<file path="src/rtl/regfile_wb_arbiter.sv">
// Register-file write-port arbiter: in-order source A has priority; long-latency source B is queued and drained with a starvation guard.
// Optional `REGWB_PENDING_EN adds pending_mask, a per-register flag for every destination still waiting in the B queue.
module regfile_wb_arbiter #(
  parameter int DEPTH        = 4,
  parameter int STARVE_LIMIT = 3
) (
  input  logic                     clk,
  input  logic                     rst_n,
  input  logic                     a_valid,
  output logic                     a_ready,
  input  logic [4:0]               a_rd,
  input  logic [31:0]              a_data,
  input  logic                     b_valid,
  output logic                     b_ready,
  input  logic [4:0]               b_rd,
  input  logic [31:0]              b_data,
  output logic                     wr_en,
  output logic [4:0]               wr_addr,
  output logic [31:0]              wr_data,
  output logic [$clog2(DEPTH):0]   b_count,
`ifdef REGWB_PENDING_EN
  output logic [31:0]              pending_mask,
`endif
  output logic                     busy
);

  localparam int PW = $clog2(DEPTH);
  localparam int CW = PW + 1;
  localparam int SW = (STARVE_LIMIT > 0) ? $clog2(STARVE_LIMIT + 1) : 1;

  logic [4:0]    fifo_rd   [DEPTH];
  logic [31:0]   fifo_data [DEPTH];
  logic [PW-1:0] wr_ptr;
  logic [PW-1:0] rd_ptr;
  // Down-counter of denials left before the B head is forced through.
  logic [SW-1:0] starve_left;

  logic        head_v;
  logic [4:0]  head_rd;
  logic [31:0] head_data;
  logic        starve_hit;
  logic        same_reg;
  logic        grant_a;
  logic        grant_b;
  logic        push;

  assign head_v     = (b_count != '0);
  assign head_rd    = fifo_rd[rd_ptr];
  assign head_data  = fifo_data[rd_ptr];
  assign starve_hit = (starve_left == '0);
  // The B head is older than the A request, so it must land first on a shared register.
  assign same_reg   = (a_rd == head_rd) && (a_rd != 5'd0);
  assign grant_b    = head_v && (!a_valid || starve_hit || same_reg);
  assign grant_a    = a_valid && !grant_b;
  assign a_ready    = !grant_b;
  assign b_ready    = (b_count < CW'(DEPTH));
  assign push       = b_valid && b_ready;
  assign busy       = head_v;

  always_ff @(posedge clk) begin
    if (push) begin
      fifo_rd[wr_ptr]   <= b_rd;
      fifo_data[wr_ptr] <= b_data;
    end
  end

  always_ff @(posedge clk) begin
    if (!rst_n) begin
      wr_en       <= 1'b0;
      wr_addr     <= '0;
      wr_data     <= '0;
      wr_ptr      <= '0;
      rd_ptr      <= '0;
      b_count     <= '0;
      starve_left <= SW'(STARVE_LIMIT);
    end else begin
      if (grant_b) begin
        wr_en   <= (head_rd != 5'd0);
        wr_addr <= head_rd;
        wr_data <= head_data;
      end else if (grant_a) begin
        wr_en   <= (a_rd != 5'd0);
        wr_addr <= a_rd;
        wr_data <= a_data;
      end else begin
        wr_en   <= 1'b0;
      end

      if (push)    wr_ptr <= wr_ptr + 1'b1;
      if (grant_b) rd_ptr <= rd_ptr + 1'b1;

      case ({push, grant_b})
        2'b10:   b_count <= b_count + 1'b1;
        2'b01:   b_count <= b_count - 1'b1;
        default: b_count <= b_count;
      endcase

      if (!head_v || grant_b)
        starve_left <= SW'(STARVE_LIMIT);
      else if (!starve_hit)
        starve_left <= starve_left - 1'b1;
    end
  end

`ifdef REGWB_PENDING_EN
  // An entry is live when its distance from the read pointer is below the occupancy.
  always_comb begin
    pending_mask = '0;
    for (int i = 0; i < DEPTH; i++) begin
      if (({1'b0, PW'(i) - rd_ptr} < b_count) && (fifo_rd[i] != 5'd0))
        pending_mask[fifo_rd[i]] = 1'b1;
    end
  end
`endif

endmodule

</file>
<file path="config.mk">
export PLATFORM = ihp-sg13g2
export DESIGN_NAME = regfile_wb_arbiter
export DESIGN_NICKNAME = d
export VERILOG_FILES = /design/src/rtl/regfile_wb_arbiter.sv
export SDC_FILE = /design/constraint.sdc
export NUM_CORES = 1
export LEC_CHECK = 0
export BUFFER_PORTS_ARGS = -buffer_cell sg13g2_buf_2
export CAP_MARGIN = 15
export CORE_MARGIN = 17
export CORE_UTILIZATION = 35
export DETAILED_ROUTE_END_ITERATION = 8
export GPL_ROUTABILITY_DRIVEN = 0
export PLACE_DENSITY_LB_ADDON = 0.1
export SYNTH_ARGS = -nofsm -noshare
export SYNTH_HDL_FRONTEND = slang
export SYNTH_SLANG_ARGS = --single-unit
export TNS_END_PERCENT = 1
</file>
<file path="constraint.sdc">
create_clock -name clk -period 1.9 [get_ports clk]
set_input_delay 0.285 -clock clk [delete_from_list [all_inputs] [get_ports clk]]
set_output_delay 0.285 -clock clk [all_outputs]
set_load 0.05 [all_outputs]
</file>
Yosys cells after proc, flatten, opt, wreduce, memory -nomap -nowiden:

Memory sizes are Yosys's and may differ from the RTL's. A register that Yosys moved wholly into a read port is not among the register bits.
Index checks and enable logic that the tools add are counted.

* output and inout bits: 44
* memories: 2
* input bits: 78
* memory bits (writable): 148
* word-level logic and storage cells: 49
* register bits after elaboration: 47

* bitwise gates (word level): 1
* $add $sub $neg: 5
* $lt $le $gt $ge: 1
* reduce and logical (&&, ||, !) cells: 17
* equality and inequality tests: 3
* multiplexer cells: 13

Memory list
* fifo_data: words 4, bits a word 32, read ports 1, clocked after Yosys merged registers in 1, write ports 1, RTL line 32 `logic [31:0] fifo_data [DEPTH];`
* fifo_rd: words 4, bits a word 5, read ports 1, clocked after Yosys merged registers in 1, write ports 1, RTL line 31 `logic [4:0] fifo_rd [DEPTH];`

Operators by type and width (number)
* 32-bit 2-to-1 mux: 2
* 5-bit 2-to-1 mux: 2
* 5-bit nonzero test: 2
* 2-bit 2-to-1 mux: 4
* 3-bit case mux with 2 select lines: 1
* 5-bit == test: 1
* 2-bit by 1-bit adder with 2-bit output (second input constant): 2
* 1-bit logical AND: 4
* 1-bit 2-to-1 mux: 4
* 2-bit nonzero test: 2
* 3-bit by 1-bit adder with 3-bit output (second input constant): 1
* 1-bit logical NOT: 3
* 1-bit logical OR: 3
* 3-bit < comparator (second input constant): 1
* 3-bit nonzero test: 1
* 3-bit by 1-bit subtractor with 3-bit output (second input constant): 1
* 2-bit by 1-bit == test with 1-bit output (second input constant): 1
* 2-bit == test (second input constant): 1
* 2-bit logical NOT: 1
* 2-bit OR reduction: 1
* 2-bit by 1-bit subtractor with 2-bit output (second input constant): 1
* 1-bit inverter: 1

Depth between registers and ports, before layout:

Gate-level depths: netlist of run 1.

* word-level depth: 8
* mapped depth: 9
* mapped depth without buffers: 6

Least setup slack after synthesis of run 1:

Ideal clock, no wire load.

* path kind: register to output
* from: register with a tool-made name
* to: output a_ready
* stages on the path, launching flop included: 9
* path buffers: 2
* data required time: 1.615 ns
* arrival: 1.346 ns
* setup slack: 0.269 ns
* cell sequence: dfrbpq_1 -> buf_16 -> mux4_1 -> xnor2_1 -> nor4_2 -> a21oi_1 -> buf_4 -> nor2_2 -> inv_1

RTL lines
* end: declaration: RTL line 10 `output logic a_ready,`

==> results.md, run 1 <==
| Result | Reported | Unit |
|:---|:---|:---|
| GR Layer Usage Metal4 | 0 | % |
| Number of buffer cells added on primary ports | 121 | - |
| Startpoint Class | register | - |
| Die outline area | 63660 | sq um |
| Power density of the placed cells | 651.7 | nW/um^2 |
| Global-route wire length before repair | 50860 | microns |
| Worst hold path class | in -> reg | - |
| Clk sinks | 197 | - |
| Clk root buf | buf_8 | - |
| Final Max Tran Viols | 0 | - |
| Die W | 252.3 | microns |
| Number of levels the H-tree was split into | 5 | - |
| Required time of the worst setup path | 1.62 | ns |
| Iter 0 DRT Violations | 202 | - |
| Most congested layer reported by global routing | Metal2 | - |
| Maximum clock insertion buffer count | 3 | - |
| Max-fanout violation count | 1 | - |
| Residual DRC | 0 | - |
| Internal reg-to-reg setup slack | 0.14 | ns |
| Mapped Area | 16680 | sq um |
| N_diodes | 0 | - |
| Antenna-violating nets left | 0 | - |
| Series of cell instances along the critical path | mux4_1, xnor2_1, nor4_2, a21oi_2, nor2_2, inv_2, buf_8 | - |
| Tap Cells | 0 | - |
| Height of the die | 252.3 | microns |
| Synthesized area divided by synthesized cell count | 23.93 | sq um |
| Grt ovf | 0 | - |
| Setup repair after global routing missed its margin | yes | - |
| Routed Wire Length | 33080 | microns |
| Number of placement rows | 57 | - |
| Final-report setup violation count | 0 | - |
| Worst vdd ir | 8.643 | mV |
| Tcrit/Tclk final | 97.44 | % |
| Pre-antenna DRT Iters | 4 | - |
| Layout Cell Area excl Fill | 21020 | sq um |
| Post-synthesis register bit count | 197 | - |
| Synth warnings | 1 | - |
| Clock transition at the register clock pins on the worst setup and hold paths after CTS | 0.03 | ns |
| Worst skew pair latency | 0.37 | ns |
| Leakage | 1.754 | uW |
| Violations in the final reports | fanout limit | - |
| Arrival time reported for the critical path endpoint | 1.57 | ns |
| Clock buffers created by TritonCTS | 49 | - |
| Slowest Stage Delay on Critical Path | 0.28 | ns |
| Fraction of the yosys area taken by sequential cells | 57.85 | % |
| CTS tree | built | - |
| Share of layout cells above drive strength 1 | 18.32 | % |
| Maximum fanout count along the critical path | 5 | - |
| Path type of the worst setup path | reg -> out | - |
| Top achievable clock speed | 0.5401 | GHz |
| Initial core utilization | 35.53 | % |
| Endpoints failing hold | 0 | - |
| Maximum number of pins on one net before global-route repair | 17 | - |
| Post-detailed-placement cell area | 19400 | sq um |
| IO Count | 122 | - |
| Maximum capacitance violations | 0 | - |
| HPWL Detailed | 25400 | microns |
| Routed len/inst | 29.86 | microns |
| Yosys cell types | 29 | - |
| Worst Max-Slew Pin Slew | 0.4411 | ns |
| Status | finished with violations | - |
| Rel. slew slack | 82.41 | % |
| Area Overhead vs Synth | 26.02 | % |
| Vias post-DR | 6161 | - |
| Metal3 track demand over resource | 11.88 | % |
| Clock Skew | 0.005529 | ns |
| Hold buffers post-CTS | 0 | - |
| Leading cell types in the layout, fill and taps excluded | tiehi, dfrbpq_1, mux2_1 | - |
| Via count normalized by instance count | 5.560 | - |
| Number of nets in the finished design | 1183 | - |
| Cells after synthesis | 697 | - |
| Commonest non-fill, non-tap cell in the layout | tiehi | - |
| Commonest register cell after synthesis | dfrbpq_1 | - |
| Cell at the slowest stage of the critical path | mux4_1 | - |
| Antenna violations before repair | 0 | - |
| Grt Metal2 use | 16.39 | % |
| Number of global-route vias before repair | 6977 | - |
| Minimum period implied by the final worst setup slack | 1.851 | ns |
| Endpoint type of the worst setup path | primary output | - |
| Total global routing track utilization | 6.955 | % |
| Core area | 46950 | sq um |
| Tightest hold margin | 0.08637 | ns |
Yosys cell counts (4+ instances only):
cell      count  area share (%)
nor3_1        7            0.38
xnor2_1       7            0.61
buf_8         4            0.57
mux4_1       37             8.5
a221oi_1      8            0.70
dfrbpq_1    197              58
nand3_1       5            0.27
o21ai_1      75             4.1
inv_1        20            0.65
a21oi_1      73             4.0
buf_1        38             1.7
nor2_1       12            0.52
mux2_1      150              16
and2_1        4            0.22
nor2b_1      31             1.7
buf_4         4            0.35
nand2_1       5            0.22
buf_2         9            0.49
power breakdown:
| group | internal [uW] | total [uW] | switching, uW |
|---|---|---|---|
| combinational | 1220 | 2240 | 1020 |
| clock | 2510 | 3790 | 1280 |
| sequential | 7260 | 7670 | 414 |
| total | 11000 | 13700 | 2720 |
kinds of logic (layout without fill, tap and decap cells):
kind of cell    after synthesis  in the layout  share of synthesized area [%]
compound gates              158            158                          8.908
xor+xnor                      7              7                         0.6091
buf+inv                      77            292                          4.024
flops                       197            197                          57.85
mux                         187            187                          24.77
other cells                   1            197                        0.04351
simple gates                 70             70                          3.796
area by class of cell:
type,count,area [sq um]
Clock buffer,49,1504
Clock inverter,5,27.22
Fill cell,2743,25930
Inverter,21,117.9
Multi-Input combinational cell,422,6358
Sequential cell,197,9653
Tie cell,197,1430
Timing Repair Buffer,217,1932
through the flow:
stage	utilization, %	std cells	setup WS (ns)	setup TNS (ns)	total power, uW
after floorplan	-	893	0.2686	0	9287
after global placement	41.31	1048	0.1108	0	9959
after detailed placement	41.31	1048	0.08009	0	9957
after CTS	44.73	1107	0.0005520	0	13800
after global routing	44.77	1108	-0.07777	-0.07777	14240
final	44.77	1108	0.04855	0	13700
repair_timing:
| item | in CTS | in global routing |
|---|---|---|
| endpoints found under the hold margin | 0 | 0 |
| gates cloned | 0 | 0 |
| endpoints found under the setup margin | 1 | 3 |
| setup buffers | 5 | 1 |
| pin swaps | 4 | 4 |
| resized for setup | 5 | 2 |
flip-flops by register name, indices dropped and copies added, names as in the netlist, named ones only:
register,count
fifo_rd,20
wr_addr,5
b_count,3
fifo_data,128
rd_ptr,2
wr_ptr,2
starve_left,2
wr_en,1
wr_data,32
metal layers:
| layer | share of wire, % | routed length, microns |
|---|---|---|
| Metal5 | 0.024 | 8 |
| Metal4 | 0.64 | 212 |
| Metal3 | 48 | 15730 |
| Metal2 | 52 | 17130 |
worst max-delay path, delay by kind of cell, from the launching register on:
kind            cells  cell delay (ns)
simple gates        2             0.29
compound gates      1             0.10
xor+xnor            1             0.12
flops               1             0.26
mux                 1             0.28
buf+inv             2             0.14
path summary, 6_finish.rpt:
path / to / cells after the start / startpoint
min: wr_data[21] / 3 / a_data[21]
max reg2reg: wr_data[17] / 8 / register
min reg2reg: starve_left[0] / 1 / starve_left[0]
max: a_ready / 7 / register
(Power assumes the default switching activity.)
==> run 2, diff against run 1 <==
Settings changed: CELL_PAD_IN_SITES_DETAIL_PLACEMENT from default to 1, CELL_PAD_IN_SITES_GLOBAL_PLACEMENT from default to 1, CORE_MARGIN 17 to 25.
==> results.md, run 2 (synthesis results as in run 1) <==
| Result | Reported | Unit | Change |
|:---|:---|:---|:---|
| Status | finished with violations | - | unchanged |
| Violations in the final reports | fanout limit, setup timing | - | was fanout limit |
| Number of global-route vias before repair | 7252 | - | was 6977 |
| Rel. slew slack | 82.92 | % | was 82.41% |
| Residual DRC | 0 | - | unchanged |
| Iter 0 DRT Violations | 201 | - | was 202 |
| Final Max Tran Viols | 0 | - | unchanged |
| Total global routing track utilization | 6.730 | % | was 6.955% |
| Number of placement rows | 57 | - | unchanged |
| Slowest Stage Delay on Critical Path | 0.30 | ns | was 0.28 ns |
| Power density of the placed cells | 650.8 | nW/um^2 | was 651.7 nW/um^2 |
| Hold buffers post-CTS | 0 | - | unchanged |
| Global-route wire length before repair | 54840 | microns | was 50860 microns |
| Minimum period implied by the final worst setup slack | 1.942 | ns | was 1.851 ns |
| Worst hold path class | in -> reg | - | unchanged |
| Number of nets in the finished design | 1195 | - | was 1183 |
| Clock transition at the register clock pins on the worst setup and hold paths after CTS | 0.03 | ns | about the same |
| Clock Skew | 0.01112 | ns | was 0.005529 ns |
| Worst hold stages | 3 | - | unchanged |
| Share of layout cells above drive strength 1 | 19.29 | % | was 18.32% |
| Maximum number of pins on one net before global-route repair | 17 | - | unchanged |
| Cell at the slowest stage of the critical path | mux4_1 | - | unchanged |
| Worst Max-Slew Pin Slew | 0.4282 | ns | was 0.4411 ns |
| Clock buffers created by TritonCTS | 49 | - | unchanged |
| Antenna violations before repair | 0 | - | unchanged |
| Required time of the worst setup path | 1.62 | ns | about the same |
| Core area | 46850 | sq um | was 46950 sq um |
| Layout Cell Area excl Fill | 21220 | sq um | was 21020 sq um |
| Hold path endpoint | wr_data[7] | - | was wr_data[21] |
| Clk root buf | buf_8 | - | unchanged |
| Tightest hold margin | 0.08481 | ns | was 0.08637 ns |
| Internal reg-to-reg setup slack | 0 | ns | was 0.14 ns |
| Die W | 268.3 | microns | was 252.3 microns |
| Via count normalized by instance count | 5.620 | - | was 5.560 |
| Endpoints failing hold | 0 | - | unchanged |
| Max-fanout violation count | 1 | - | unchanged |
| Tap Cells | 0 | - | unchanged |
| Number of fill cells | 2997 | - | was 2743 |
| Endpoint type of the worst setup path | primary output | - | unchanged |
| Die outline area | 71990 | sq um | was 63660 sq um |
| Height of the die | 268.3 | microns | was 252.3 microns |
| Initial core utilization | 35.61 | % | was 35.53% |
| Routed Wire Length | 36730 | microns | was 33080 microns |
| Maximum capacitance violations | 0 | - | unchanged |
| Final-report setup violation count | 1 | - | was 0 |
| Top achievable clock speed | 0.5150 | GHz | was 0.5401 GHz |
| Register ranked first by flip-flop count | fifo_data | - | unchanged |
| Worst Reg2Reg Path Length in Cells | 12 | - | was 8 |
| Worst skew pair latency | 0.38 | ns | was 0.37 ns |
| N_diodes | 0 | - | unchanged |
| CTS tree | built | - | unchanged |
| Leakage | 1.655 | uW | was 1.754 uW |
| Worst Setup Slack, final | -0.04160 | ns | was 0.04855 ns |
| Largest register FFs | 128 | - | unchanged |
| Area occupied by registers | 9653 | sq um | unchanged |
| Antenna-violating nets left | 0 | - | unchanged |
| IO Count | 122 | - | unchanged |
| Pre-antenna DRT Iters | 4 | - | unchanged |
| Arrival time reported for the critical path endpoint | 1.66 | ns | was 1.57 ns |
| Grt ovf | 0 | - | unchanged |
| Setup repair after global routing missed its margin | yes | - | unchanged |
| Clk sinks | 197 | - | unchanged |
| Endpoint of the worst-slack reg-to-reg timing path | wr_data[9] | - | was wr_data[17] |
| Area Overhead vs Synth | 27.22 | % | was 26.02% |
| Leading cell types in the layout, fill and taps excluded | tiehi, dfrbpq_1, mux2_1 | - | unchanged |
| Startpoint Class | register | - | unchanged |
| Maximum fanout count along the critical path | 6 | - | was 5 |
| Vias post-DR | 6294 | - | was 6161 |
| Series of cell instances along the critical path | mux4_1, xnor2_1, nor4_2, buf_1, a21oi_2, nor2_2, inv_2, buf_8 | - | was mux4_1, xnor2_1, nor4_2, a21oi_2, nor2_2, inv_2, buf_8 |
| Registers with the most flip-flops | fifo_data: 128 flops, wr_data: 32 flops, fifo_rd: 20 flops | - | unchanged |
| Tcrit/Tclk final | 102.2 | % | was 97.44% |
| Area of the multi-input gates | 6428 | sq um | was 6358 sq um |
| Worst Hold Launch | a_data[7] | - | was a_data[21] |
| Number of levels the H-tree was split into | 5 | - | unchanged |
| Routed len/inst | 32.79 | microns | was 29.86 microns |
| Path type of the worst setup path | reg -> out | - | unchanged |
| Number of buffer cells added on primary ports | 121 | - | unchanged |
| Worst vdd ir | 5.391 | mV | was 8.643 mV |
| Commonest non-fill, non-tap cell in the layout | tiehi | - | unchanged |
| Post-detailed-placement cell area | 19410 | sq um | was 19400 sq um |
| HPWL Detailed | 28030 | microns | was 25400 microns |
| Maximum clock insertion buffer count | 3 | - | unchanged |
[run 2: repair_timing]
item / CTS / global route
pin swaps: 3 / 11
cloned: 0 / 0
setup buffers: 8 / 6
resized for setup: 7 / 27
setup endpoints to repair: 1 / 44
[run 2: per-stage QoR]
step	total power (uW)	setup slack (ns)	TNS (ns)	instances	utilization, %
3_5_place_dp	10000	0.02948	0	1052	41.42
3_3_place_gp	9970	0.07771	0	1052	41.42
4_1_cts	13860	-0.03304	-0.05558	1114	44.88
5_1_grt	14380	-0.1822	-0.8274	1120	45.30
6_report	13810	-0.04160	-0.04160	1120	45.30
2_1_floorplan	9287	0.2686	0	893	-
[run 2: worst max path at each step]
stage,end,depth (start not counted)
2_1_floorplan,a_ready,8
3_3_place_gp,wr_data[26],7
3_5_place_dp,wr_data[5],8
4_1_cts,a_ready,7
5_1_grt,a_ready,8
6_report,a_ready,8
[run 2: power breakdown]
group	internal, uW	switching [uW]	total, uW
sequential	7260	438	7700
combinational	1240	1070	2310
clock	2510	1300	3810
[run 2: routing by layer]
layer,routed length [microns],vias to the layer above,GRT usage (%)
Metal4,83,0,0
Metal2,19420,2892,15.83
Metal5,0,-,0
Metal3,17230,22,11.49
Metal1,-,3380,-
[run 2: area by class of cell]
cell class	instances	area share, %
clock buffers	49	7.087
clock inverters	5	0.1282
inverters	21	0.5557
multi-input cells	422	30.29
flip-flops and latches	197	45.48
tie cells	197	6.737
repair buffers	229	9.720
[run 2: worst max-delay path, delay by kind of cell, from the launching register on]
family | cells | cell delay (ns)
compound gates | 1 | 0.07
xor+xnor | 1 | 0.13
buf+inv | 3 | 0.25
flops | 1 | 0.26
mux | 1 | 0.30
simple gates | 2 | 0.26
==> run 3, diff against run 2 <==
Settings changed: CORE_ASPECT_RATIO from default to 0.9.
==> results.md, run 3 (synthesis results as in run 1) <==
| Result | Reported | Unit | Change |
|:---|:---|:---|:---|
| Violations in the final reports | fanout limit | - | was fanout limit, setup timing |
| Maximum clock insertion buffer count | 3 | - | unchanged |
| Clock buffers created by TritonCTS | 49 | - | unchanged |
| Largest register FFs | 128 | - | unchanged |
| Number of nets in the finished design | 1193 | - | was 1195 |
| Status | finished with violations | - | unchanged |
| HPWL Detailed | 28360 | microns | was 28030 microns |
| Via count normalized by instance count | 5.543 | - | was 5.620 |
| Maximum capacitance violations | 0 | - | unchanged |
| Startpoint Class | register | - | unchanged |
| Registers with the most flip-flops | fifo_data: 128 flops, wr_data: 32 flops, fifo_rd: 20 flops | - | unchanged |
| N_diodes | 0 | - | unchanged |
| Maximum fanout count along the critical path | 6 | - | unchanged |
| CTS tree | built | - | unchanged |
| CP most frequent cell | buf_8 | - |  |
| Path type of the worst setup path | reg -> out | - | unchanged |
| Pre-CTS WS | 0.07657 | ns | was 0.02948 ns |
| Die W | 280.1 | microns | was 268.3 microns |
| Die outline area | 72020 | sq um | was 71990 sq um |
| Antenna-violating nets left | 0 | - | unchanged |
| Register ranked first by flip-flop count | fifo_data | - | unchanged |
| Post-detailed-placement cell area | 19430 | sq um | was 19410 sq um |
| Final Max Tran Viols | 0 | - | unchanged |
| Total global routing track utilization | 6.690 | % | was 6.730% |
| Setup repair after global routing missed its margin | yes | - | unchanged |
| Setup TNS | 0 | ns | was -0.04160 ns |
| Worst Setup Slack, final | 0.04057 | ns | was -0.04160 ns |
| Leading cell types in the layout, fill and taps excluded | tiehi, dfrbpq_1, mux2_1 | - | unchanged |
| Clk root buf | buf_8 | - | unchanged |
| Number of fill cells | 3001 | - | was 2997 |
| Clock Skew | 0.004519 | ns | was 0.01112 ns |
| Number of buffer cells added on primary ports | 121 | - | unchanged |
| Final-report setup violation count | 0 | - | was 1 |
| Routed len/inst | 32.71 | microns | was 32.79 microns |
| Area Overhead vs Synth | 26.40 | % | was 27.22% |
| Global-route wire length before repair | 54300 | microns | was 54840 microns |
| Max-fanout violation count | 1 | - | unchanged |
| Tcrit/Tclk final | 97.86 | % | was 102.2% |
| Maximum number of pins on one net before global-route repair | 17 | - | unchanged |
| Residual DRC | 0 | - | unchanged |
| Rel. slew slack | 82.17 | % | was 82.92% |
| Layout Cell Area excl Fill | 21090 | sq um | was 21220 sq um |
| Initial core utilization | 35.62 | % | was 35.61% |
| Pre-antenna DRT Iters | 4 | - | unchanged |
| Number of global-route vias before repair | 7214 | - | was 7252 |
| Antenna violations before repair | 0 | - | unchanged |
| Worst vdd ir | 10.66 | mV | was 5.391 mV |
| Minimum period implied by the final worst setup slack | 1.859 | ns | was 1.942 ns |
| Slowest Stage Delay on Critical Path | 0.27 | ns | was 0.30 ns |
| Worst Max-Slew Pin Slew | 0.4470 | ns | was 0.4282 ns |
| Required time of the worst setup path | 1.62 | ns | about the same |
| Height of the die | 257.1 | microns | was 268.3 microns |
| Clock transition at the register clock pins on the worst setup and hold paths after CTS | 0.03 | ns | about the same |
| Vias post-DR | 6197 | - | was 6294 |
| Layout Cells excl Fill | 1118 | - | was 1120 |
| Series of cell instances along the critical path | buf_8, mux4_1, xnor2_1, nor4_2, a21oi_2, nor2_2, inv_2, buf_8 | - | was mux4_1, xnor2_1, nor4_2, buf_1, a21oi_2, nor2_2, inv_2, buf_8 |
| Iter 0 DRT Violations | 178 | - | was 201 |
| Number of levels the H-tree was split into | 5 | - | unchanged |
| Grt ovf | 0 | - | unchanged |
| Total placed cells including tap cells | 1053 | - | was 1052 |
| IO Count | 122 | - | unchanged |
| Routed Wire Length | 36570 | microns | was 36730 microns |
| Leakage | 1.658 | uW | was 1.655 uW |
| Cell at the slowest stage of the critical path | mux4_1 | - | unchanged |
| Commonest non-fill, non-tap cell in the layout | tiehi | - | unchanged |
| Tap Cells | 0 | - | unchanged |
| Clk sinks | 197 | - | unchanged |
| Core area | 46830 | sq um | was 46850 sq um |
| Top achievable clock speed | 0.5378 | GHz | was 0.5150 GHz |
| Tightest hold margin | 0.08673 | ns | was 0.08481 ns |
| Worst hold path class | in -> reg | - | unchanged |
| Share of layout cells above drive strength 1 | 18.07 | % | was 19.29% |
| Number of placement rows | 54 | - | was 57 |
| Endpoint type of the worst setup path | primary output | - | unchanged |
| Endpoints failing hold | 0 | - | unchanged |
| Arrival time reported for the critical path endpoint | 1.57 | ns | was 1.66 ns |
| Power density of the placed cells | 653.8 | nW/um^2 | was 650.8 nW/um^2 |
| Worst skew pair latency | 0.37 | ns | was 0.38 ns |
## run 3: power by group
| group | internal, uW | switching [uW] |
|---|---|---|
| clock network | 2510 | 1310 |
| logic | 1220 | 1050 |
| registers | 7260 | 430 |
| total | 11000 | 2800 |
## run 3: repair_timing
item                                    4_1_cts  5_1_grt
endpoints found under the setup margin        1       22
pin swaps                                     4        4
setup buffers                                 7        4
hold buffers                                  0        0
gates cloned                                  0        0
gates resized for setup                       5        6
## run 3: worst max-delay path: cells and delay by family, from the launching register on
family / cells / cell delay (ns)
AOI/OAI and AO/OA: 1 / 0.11
xor gates and xnor gates: 1 / 0.12
buffers and inverters: 3 / 0.23
DFF: 1 / 0.19
muxes: 1 / 0.27
and+or+nand+nor: 2 / 0.28
## run 3: cell type report
cell class / count / area [sq um] / area share [%]
clock buffers: 49 / 1504 / 7.134
clock inverters: 5 / 27.22 / 0.1291
inverters: 21 / 117.9 / 0.5593
multi-input cells: 422 / 6358 / 30.15
flip-flops and latches: 197 / 9653 / 45.78
tie cells: 197 / 1430 / 6.781
repair buffers: 227 / 1996 / 9.466
## run 3: path summary, 6_finish.rpt
check / to / cells after the start / startpoint / slack [ns]
setup / recovery: a_ready / 8 / register / 0.04
hold reg to reg: starve_left[0] / 1 / starve_left[0] / 0.29
setup reg to reg: wr_data[12] / 11 / register / 0.14
hold / removal: wr_data[27] / 3 / a_data[27] / 0.09
## run 3: per-stage QoR
step                power [uW]  util, %
global placement          9982    41.48
floorplan                 9287        -
detailed placement       10010    41.48
CTS                      13890    44.91
global route             14330    45.02
finish                   13790    45.02
## run 3: per-layer routing
metal / up-vias / wire, microns / track usage [%]
Metal1: 3376 / - / -
Metal2: 2809 / 19170 / 15.58
Metal3: 12 / 17330 / 11.55
Metal4: 0 / 74 / 0
Metal5: - / 0 / 0
